<file path="src/rtl/rf_wb_arbiter_if.sv">
// Register-file writeback bus: two writeback request channels (A = ALU,
// M = memory), the issue/hazard query port, the register-file write drive
// and the pending-write scoreboard vector.
//
// Handshake: a channel transfers in a cycle where its vld and rdy are both
// high. rdy is combinational from vld and arbitration state, and at most one
// rdy is high per cycle. The requester holds adr/data stable while vld is high.
interface rf_wb_arbiter_if #(
  parameter int AW = 4,
  parameter int DW = 16
);
  logic              a_vld;
  logic              a_rdy;
  logic [AW-1:0]     a_adr;
  logic [DW-1:0]     a_data;
  logic              m_vld;
  logic              m_rdy;
  logic [AW-1:0]     m_adr;
  logic [DW-1:0]     m_data;
  logic              iss_vld;
  logic [AW-1:0]     iss_adr;
  logic [AW-1:0]     rd_adr1;
  logic [AW-1:0]     rd_adr2;
  logic              stall;
  logic              writeEn;
  logic [AW-1:0]     writeAdr;
  logic [DW-1:0]     writeData;
  logic [(1<<AW)-1:0] busy;

  modport master (
    output a_vld, a_adr, a_data, m_vld, m_adr, m_data,
    output iss_vld, iss_adr, rd_adr1, rd_adr2,
    input  a_rdy, m_rdy, stall, writeEn, writeAdr, writeData, busy
  );

  modport slave (
    input  a_vld, a_adr, a_data, m_vld, m_adr, m_data,
    input  iss_vld, iss_adr, rd_adr1, rd_adr2,
    output a_rdy, m_rdy, stall, writeEn, writeAdr, writeData, busy
  );
endinterface

</file>
<file path="src/rtl/rf_wb_arbiter.sv">
// Register-file writeback arbiter with a pending-write scoreboard.
// Two writeback channels (A, M) compete for one register-file write port;
// the granted request is written one cycle later. A busy bit per register
// tracks issued-but-not-written-back destinations and drives the issue stall.
// Optional macro RF_WB_RR_EN: round-robin arbitration between A and M.
// Without it, M has fixed priority and no pointer state exists.
module rf_wb_arbiter #(
  parameter int AW = 4,
  parameter int DW = 16
) (
  input  logic clk,
  input  logic rst,
  rf_wb_arbiter_if.slave bus
);
  localparam int NR = 1 << AW;

  logic          aGrant;
  logic          mGrant;
  logic          xfer;
  logic [AW-1:0] xferAdr;
  logic [DW-1:0] xferData;
  logic          issueOk;
  logic          stallInt;
  logic [NR-1:0] busyQ;
  logic [NR-1:0] busyNext;
  logic          writeEnQ;
  logic [AW-1:0] writeAdrQ;
  logic [DW-1:0] writeDataQ;

`ifdef RF_WB_RR_EN
  // lastGrantA = 1 means A was granted most recently, so M wins the next
  // conflict; reset value makes M win the first conflict.
  logic lastGrantA;

  // Pointer follows every transfer, including writes to register 0.
  always_ff @(posedge clk) begin
    if (rst) lastGrantA <= 1'b1;
    else if (xfer) lastGrantA <= aGrant;
  end

  // Round-robin grant: on conflict, the channel not granted most recently.
  always_comb begin
    aGrant = 1'b0;
    mGrant = 1'b0;
    if (!rst) begin
      if (bus.a_vld && bus.m_vld) begin
        mGrant = lastGrantA;
        aGrant = !lastGrantA;
      end else begin
        aGrant = bus.a_vld;
        mGrant = bus.m_vld;
      end
    end
  end
`else
  // Fixed-priority grant: M always wins a conflict.
  always_comb begin
    aGrant = 1'b0;
    mGrant = 1'b0;
    if (!rst) begin
      mGrant = bus.m_vld;
      aGrant = bus.a_vld && !bus.m_vld;
    end
  end
`endif

  assign bus.a_rdy = aGrant;
  assign bus.m_rdy = mGrant;
  assign xfer      = aGrant || mGrant;

  // Mux the granted request onto the write path.
  always_comb begin
    xferAdr  = bus.m_adr;
    xferData = bus.m_data;
    if (aGrant) begin
      xferAdr  = bus.a_adr;
      xferData = bus.a_data;
    end
  end

  // RAW hazards on either source plus WAW on the destination; nothing stalls in reset.
  assign stallInt = !rst && (busyQ[bus.rd_adr1] || busyQ[bus.rd_adr2] ||
                             (bus.iss_vld && busyQ[bus.iss_adr]));
  assign bus.stall = stallInt;
  assign issueOk   = bus.iss_vld && !stallInt && !rst;

  // Scoreboard update: writeback clears, accepted issue sets, set wins; reg 0 never busy.
  always_comb begin
    busyNext = busyQ;
    if (xfer && (xferAdr != '0)) busyNext[xferAdr] = 1'b0;
    if (issueOk && (bus.iss_adr != '0)) busyNext[bus.iss_adr] = 1'b1;
    busyNext[0] = 1'b0;
  end

  // Scoreboard register.
  always_ff @(posedge clk) begin
    if (rst) busyQ <= '0;
    else busyQ <= busyNext;
  end

  assign bus.busy = rst ? '0 : busyQ;

  // Registered write port: one-cycle pulse per non-zero transfer; address and
  // data hold when nothing is written (a register-0 transfer writes nothing).
  always_ff @(posedge clk) begin
    if (rst) begin
      writeEnQ   <= 1'b0;
      writeAdrQ  <= '0;
      writeDataQ <= '0;
    end else begin
      writeEnQ <= xfer && (xferAdr != '0);
      if (xfer && (xferAdr != '0)) begin
        writeAdrQ  <= xferAdr;
        writeDataQ <= xferData;
      end
    end
  end

  assign bus.writeEn   = writeEnQ;
  assign bus.writeAdr  = writeAdrQ;
  assign bus.writeData = writeDataQ;
endmodule

</file>
<file path="src/flat_wrapper.sv">
// flat-port wrapper written by rule: the top's interface ports become plain ports
module rf_wb_arbiter_flat 
#(
  parameter int AW = 4,
  parameter int DW = 16
)
  (clk, rst, bus_a_vld, bus_a_adr, bus_a_data, bus_m_vld, bus_m_adr, bus_m_data, bus_iss_vld, bus_iss_adr, bus_rd_adr1, bus_rd_adr2, bus_a_rdy, bus_m_rdy, bus_stall, bus_writeEn, bus_writeAdr, bus_writeData, bus_busy);
  rf_wb_arbiter_if #(.AW(AW), .DW(DW)) bus_i ();
  input  logic clk;
  input  logic rst;
  input wire logic [$bits(bus_i.a_vld)-1:0] bus_a_vld;
  input wire logic [$bits(bus_i.a_adr)-1:0] bus_a_adr;
  input wire logic [$bits(bus_i.a_data)-1:0] bus_a_data;
  input wire logic [$bits(bus_i.m_vld)-1:0] bus_m_vld;
  input wire logic [$bits(bus_i.m_adr)-1:0] bus_m_adr;
  input wire logic [$bits(bus_i.m_data)-1:0] bus_m_data;
  input wire logic [$bits(bus_i.iss_vld)-1:0] bus_iss_vld;
  input wire logic [$bits(bus_i.iss_adr)-1:0] bus_iss_adr;
  input wire logic [$bits(bus_i.rd_adr1)-1:0] bus_rd_adr1;
  input wire logic [$bits(bus_i.rd_adr2)-1:0] bus_rd_adr2;
  output wire logic [$bits(bus_i.a_rdy)-1:0] bus_a_rdy;
  output wire logic [$bits(bus_i.m_rdy)-1:0] bus_m_rdy;
  output wire logic [$bits(bus_i.stall)-1:0] bus_stall;
  output wire logic [$bits(bus_i.writeEn)-1:0] bus_writeEn;
  output wire logic [$bits(bus_i.writeAdr)-1:0] bus_writeAdr;
  output wire logic [$bits(bus_i.writeData)-1:0] bus_writeData;
  output wire logic [$bits(bus_i.busy)-1:0] bus_busy;
  assign bus_i.a_vld = bus_a_vld;
  assign bus_i.a_adr = bus_a_adr;
  assign bus_i.a_data = bus_a_data;
  assign bus_i.m_vld = bus_m_vld;
  assign bus_i.m_adr = bus_m_adr;
  assign bus_i.m_data = bus_m_data;
  assign bus_i.iss_vld = bus_iss_vld;
  assign bus_i.iss_adr = bus_iss_adr;
  assign bus_i.rd_adr1 = bus_rd_adr1;
  assign bus_i.rd_adr2 = bus_rd_adr2;
  assign bus_a_rdy = bus_i.a_rdy;
  assign bus_m_rdy = bus_i.m_rdy;
  assign bus_stall = bus_i.stall;
  assign bus_writeEn = bus_i.writeEn;
  assign bus_writeAdr = bus_i.writeAdr;
  assign bus_writeData = bus_i.writeData;
  assign bus_busy = bus_i.busy;
  rf_wb_arbiter #(.AW(AW), .DW(DW)) u_core (.clk(clk), .rst(rst), .bus(bus_i));
endmodule
</file>
<file path="config.mk">
export PLATFORM = asap7
export DESIGN_NAME = rf_wb_arbiter_flat
export DESIGN_NICKNAME = d
export VERILOG_FILES = /design/src/rtl/rf_wb_arbiter_if.sv /design/src/rtl/rf_wb_arbiter.sv /design/src/flat_wrapper.sv
export SDC_FILE = /design/constraint.sdc
export NUM_CORES = 1
export LEC_CHECK = 0
export BUFFER_PORTS_ARGS = -buffer_cell BUFx2_ASAP7_75t_R
export CORE_MARGIN = 1
export CORE_UTILIZATION = 25
export CORNER = TC
export CTS_BUF_LIST = BUFx2_ASAP7_75t_R BUFx4_ASAP7_75t_R BUFx8_ASAP7_75t_R
export DETAILED_ROUTE_END_ITERATION = 16
export GPL_TIMING_DRIVEN = 0
export SKIP_LAST_GASP = 1
export SYNTH_ARGS = -nofsm -noshare
export SYNTH_HDL_FRONTEND = slang
export SYNTH_SLANG_ARGS = --single-unit
</file>
<file path="constraint.sdc">
# times in ps, capacitances in fF
create_clock -name clk -period 460 [get_ports clk]
set_input_delay 46 -clock clk [delete_from_list [all_inputs] [get_ports clk]]
set_output_delay 46 -clock clk [all_outputs]
set_load 2 [all_outputs]
</file>
==> results.md, run 1 <==
- Status: completed
- WP data arrival: ~360 ps
- Post-synthesis simple-gate area fraction: a little under a third
- 1st-iter DRT viols: 95
- Flops & latches, synth: 36
- Compound-Gate Fraction of Synth Area: roughly a third
- Post_cts resized: 0
- M3 Use GR: 11.3%
- Worst vdd ir: 0.00138 V
- Final setup viols: 0
- DR vias: roughly 3400
- XOR/XNOR Fraction of Synth Area: 0%
- Final net count: a little over 500
- Finished Core Util: about a third
- Worst hold slack: approximately 37 ps
- Area of the multi-input gates: between 20 and 30 µm²
- Drt total wl: about 1100 µm
- Crit end category: output pin
- Slew margin rel.: slightly below 80%
- Post-synth top area share: between 20% and 30%
- Final Hold Fails: 0
- Least-Margin Pin Slew: 69.7 ps
- Synth async-reset ratio: 0%
- Seq/Total Area, Yosys: between 20% and 30%
- FF/Latch Area: 10.5 µm²
- Syn_nets: 413
- Core ar.: ~160 µm²
- CTS sink count: 36
- GR peak layer: M2
- Filler cells: 752
- Pins Over Slew Limit: 0
- Worst setup SP type: flop
- Main combinational cell family by area after synthesis: compound AO/OA/AOI/OAI gates
- GR Util M2: roughly an eighth
- Most frequent cell after synthesis: INVx1
- Post-DP HPWL: a little under 900 µm
- Fin Setup TNS: 0 ps
- GPL Wtd Cong: 0.566
- Starting density of the core: approximately 26%
- Fmax: about 2500 MHz
- Critical path cell sequence: NAND2x1, OA211x2, OR3x1, AO32x1, AOI21x1, BUFx6f, AOI21x1, BUFx2
- Clock skew: between 3 and 4 ps
- Via/cell ratio: about 6.3
- Pwr per Cell Area: around 4800 nW/µm²
- Row cnt: 46
- Synth warn: 1
- TritonCTS clock tree: done
- Reg clk slew, reported paths: roughly 24 ps
- Distinct cell type count after synthesis: 31
- Vias in the first global route: 3249
- Most used cell, CP: AOI21x1
- Area growth syn-to-layout: 25.6%
- Grt M4 use: 4.00%
- CTS H-tree depth: 2
- RSZ-0062 raised after global routing: false
- Final design area excluding fillers: 50.3 µm²
- Die area: 215 µm²
- Synth top cells by count: INVx1 (44), DFFHQNx1 (36), AO21x1 (33), AND2x2 (31), OA211x2 (31)
- CP max stage delay: roughly 74 ps
- Grt total ovfl: 0
- # IOs: between 90 and 100
- GRT Util Overall: 6.03%
- Pin count of the biggest net entering global routing: 12
- Post-Syn Instances: about 360
- CTS root buf: BUFx4
- Worst-case clock buffer depth: 2
- Worst skew pair latency: ~56 ps
- Max-Cap Viols: 0
- Ant. Diodes: 0
- Share of cells above drive strength 1: around half
- Placed instance area: roughly 50 µm²
- WL per Instance: around 1.9 µm
- CTS buffer count: 5
- Area leader, netlist: DFFHQNx1
- Hold crit path type: input pin to flop
- Adder-cell share of the synthesized area: 0%
- Leak Pwr: around 45 nW
- Synth Flop Type: DFFHQNx1
- Required time of the critical path: around 410 ps
- Input/output buffers: between 90 and 100
- First drt pass iteration count: 4
- Tmin final: 402 ps
- Die H: about 15 µm
- Syn avg cell area: around 0.11 µm²
- Chip Width: between 10 and 15 µm
- Share of the cycle needed by the critical path after routing: 87.5%
- Post-route DRC violation count: 0
- First-pass GRT wire length: ~1600 µm
- CP max FO: 10
- Postcts setup bufs: 0
- Synth area leaders: DFFHQNx1 (26%), OA211x2 (9.0%), AO21x1 (7.2%)
- CP Class: flop to output pin
- Critical path's slowest cell: DFFHQNx1
- Hold buffer count at cts: 0
- Antenna viol nets, final: 0
- Post-synth design cell area: between 40 and 50 µm²
==> layer usage <==
metal	vias to the layer above	routed length [µm]
M6	0	0
M5	0	21
M1	1419	-
M2	1759	412
M7	-	0
M4	39	149
M3	208	474
==> metrics by stage <==
| stage | total power [W] | instances | setup slack [ps] |
|---|---|---|---|
| floorplan | 0.000155 | 356 | 154 |
| global placement | 0.000176 | 539 | 117 |
| finish | 0.000239 | 547 | 57.5 |
| global route | 0.000247 | 547 | 46.9 |
| CTS | 0.000241 | 547 | 61.1 |
| detailed placement | 0.000176 | 539 | 116 |
==> cell type report <==
cell class	count	area share, %
multi-input cells	247	49.9
flip-flops and latches	36	20.9
repair buffers	91	13.2
well taps	92	5.33
plain buffers	26	4.72
inverters	46	4.09
clock buffers	7	1.71
clock inverters	1	0.145
tie cells	1	0.0870
==> registers in the layout, summed over array words and instances, names as in the netlist <==
register / cells
u_core.bus.writeData: 16
u_core.busyQ: 15
u_core.bus.writeAdr: 4
u_core.bus.writeEn: 1
==> cell usage in the layout (no fill, tap or decap), drive strengths merged <==
cell type  netlist  layout
DFFHQN          36      36
NAND2           22      22
AND4            13      13
OR5              2       2
AND3            16      16
AOI211           4       4
AO31             7       7
NOR2            20      20
OA211           31      31
OA21            19      19
AND2            32      32
OR3              9       9
INV             46      47
OR4              2       2
AO32             1       1
AO22             3       3
OR2             17      17
BUF             26     124
AO21            36      36
AOI21            8       8
OAI21            1       1
TIELO            1       1
AND5             4       4
==> worst max-delay path: cells and delay by family, from the launching register on <==
family                 cells  cell delay (ps)
AOI/OAI and AO/OA          4              119
DFF                        1               74
buffers and inverters      2               58
and+or+nand+nor            2               42
==> logic make-up after synthesis <==
family / count (synthesis)
flops: 36
buf+inv: 72
compound gates: 110
other cells: 1
simple gates: 137
==> where the power goes <==
part	internal (W)	leakage [nW]	switching [W]	total, W
clock	0.0000350	1.15	0.0000320	0.0000671
sequential	0.0000981	8.03	0.00000176	0.0000999
combinational	0.0000353	36.0	0.0000367	0.0000720
==> path summary, 6_finish.rpt <==
| path | slack [ps] | startpoint | endpoint | depth (start not counted) |
|---|---|---|---|---|
| worst max register to register | 164 | u_core.busyQ[13] | u_core.busyQ[4] | 7 |
| worst min register to register | 76 | u_core.bus.writeData[7] | u_core.bus.writeData[7] | 2 |
| worst max-delay path | 58 | u_core.busyQ[13] | bus_stall | 8 |
| worst min-delay path | 37 | bus_iss_adr[3] | u_core.busyQ[15] | 3 |
Note: power is estimated with default switching activity, not from simulation.
==> inputs of run 2 (changes only) <==
Settings changed: MAX_ROUTING_LAYER from default to M5.
==> results.md, run 2 (synthesis gave the netlist of run 1 again) <==
- Max-Cap Viols: 0
- First drt pass iteration count: 3
- Clock skew: 4.17 ps
- Sw Ratio: a little under 30%
- Fmax: about 2500 MHz
- GR Util M2: a little over an eighth
- GRT Util Overall: between 7 and 8%
- Status: completed
- Most frequent cells in the layout: BUFx2 (108), INVx1 (44), DFFHQNx1 (36)
- Post-route DRC violation count: 0
- Hold buffer count at cts: 0
- Cell family with most CP delay: compound AO/OA/AOI/OAI gates
- CTS sink count: 36
- Required time of the critical path: 414 ps
- Critical path cell sequence: NAND2x1, OA211x2, OR3x1, AO32x1, AOI21x1, BUFx6f, AOI21x1, BUFx2
- Post-DP HPWL: a little under 900 µm
- Post_cts resized: 0
- Grt M4 use: ~3.5%
- Pin count of the biggest net entering global routing: 12
- Antenna viol nets, final: 0
- Sw power: roughly 0.000071 W
- Input/output buffers: 91
- Worst skew pair latency: about 56 ps
- Die H: between 10 and 15 µm
- Pins Over Slew Limit: 0
- CTS root buf: BUFx4
- CP max FO: 10
- Die area: between 200 and 250 µm²
- Worst setup SP type: flop
- GR peak layer: M2
- Via/cell ratio: between 6 and 7
- Int Power: about 0.00017 W
- 1st-iter DRT viols: 110
- Crit end category: output pin
- First-pass GRT wire length: around 1600 µm
- # IOs: 97
- CTS H-tree depth: 2
- RSZ-0062 raised after global routing: false
- Cell total after placement: ~540
- CP max stage delay: approximately 74 ps
- Pwr per Cell Area: about 4800 nW/µm²
- Final net count: between 500 and 600
- Share of cells above drive strength 1: 51.9%
- Share of the cycle needed by the critical path after routing: slightly below 90%
- Area growth syn-to-layout: 25.6%
- Fin Setup TNS: 0 ps
- Least-Margin Pin Slew: ~70 ps
- WL per Instance: between 1.5 and 2 µm
- Worst-case clock buffer depth: 2
- M3 Use GR: between 10% and 20%
- Ant. Diodes: 0
- Leak Pwr: roughly 45 nW
- Hold crit path type: input pin to flop
- Reg power frac: a little over two fifths
- Clock network fraction of design power: roughly 28%
- Slew margin rel.: approximately four fifths
- Drt total wl: roughly 1100 µm
- DR vias: around 3400
- Chip Width: between 10 and 15 µm
- CTS buffer count: 5
- Commonest non-fill, non-tap cell in the layout: BUFx2
- Reg clk slew, reported paths: around 24 ps
- WP data arrival: 357 ps
- Core ar.: about 160 µm²
- Postcts setup bufs: 0
- GPL Wtd Cong: around 0.63
- Max FFs per register: 16
- Starting density of the core: 25.6%
- Grt total ovfl: 0
- Non-Filler Instances: between 500 and 600
- Crit path buffers/inverters: 2
- Row cnt: 46
- Filler cells: ~750
- CP Class: flop to output pin
- Tmin final: a little over 400 ps
- Final setup viols: 0
- TritonCTS clock tree: done
- Combinational power share: a little under a third
- Worst vdd ir: 0.00138 V
- Vias in the first global route: 3260
- Finished Core Util: 32.2%
- Most used cell, CP: AOI21x1
- Final Hold Fails: 0
- Critical path's slowest cell: DFFHQNx1
-- run 2: cell counts in the layout (fill, tap and decap cells not counted) --
No cell type changed its count.
-- run 2: metrics by stage --
step / cell area (µm²) / total power [W] / setup slack [ps] / hold slack, ps
3_5_place_dp: 49.4 / 0.000176 / 116 / 75.8
6_report: 50.3 / 0.000239 / 57.2 / 37.5
5_1_grt: 50.3 / 0.000247 / 46.9 / 37.2
3_3_place_gp: 49.4 / 0.000176 / 117 / 75.9
4_1_cts: 50.3 / 0.000241 / 61.1 / 37.1
2_1_floorplan: 40.1 / 0.000155 / 154 / 69.8
-- run 2: layout make-up --
class | instances | area, µm² | share of cell area, %
Buffer | 26 | 2.38 | 4.72
Clock buffer | 7 | 0.860 | 1.71
Clock inverter | 1 | 0.0729 | 0.145
Inverter | 46 | 2.06 | 4.09
Multi-Input combinational cell | 247 | 25.1 | 49.9
Sequential cell | 36 | 10.5 | 20.9
Tap cell | 92 | 2.68 | 5.33
Tie cell | 1 | 0.0437 | 0.0870
Timing Repair Buffer | 91 | 6.63 | 13.2
-- run 2: routing by layer --
layer / vias up / routed length [µm] / part of all wire (%)
M4: 40 / 128 / 12
M1: 1419 / - / -
M5: 0 / 25 / 2.4
M3: 198 / 471 / 45
M2: 1752 / 427 / 41
M6: 0 / 0 / 0
M7: - / 0 / 0
-- run 2: path summary, 6_finish.rpt --
check                                             start                 endpoint  slack [ps]  depth (start not counted)
worst min-delay path                     bus_iss_adr[3]         u_core.busyQ[15]          37                          3
worst max register to register         u_core.busyQ[13]         u_core.busyQ[10]         163                          7
worst max-delay path                   u_core.busyQ[13]                bus_stall          57                          8
worst min register to register  u_core.bus.writeData[3]  u_core.bus.writeData[3]          76                          2
-- run 2: power groups by stage --
stage / combinational (W) / sequential [W] / clock, W
after CTS: 0.0000724 / 0.000100 / 0.0000684
after global placement: 0.0000718 / 0.000104 / 0
after global routing: 0.0000758 / 0.000100 / 0.0000714
after detailed placement: 0.0000722 / 0.000104 / 0
after floorplan: 0.0000514 / 0.000104 / 0
final: 0.0000719 / 0.0000999 / 0.0000672
-- run 2: worst register-to-register path, delay by kind of cell, from the launching register on --
| kind | cells | stage delay [ps] |
|---|---|---|
| AND/OR/NAND/NOR | 2 | 43 |
| AO/OA/AOI/OAI | 4 | 132 |
| flip-flops | 1 | 74 |
| buffers and inverters | 1 | 36 |
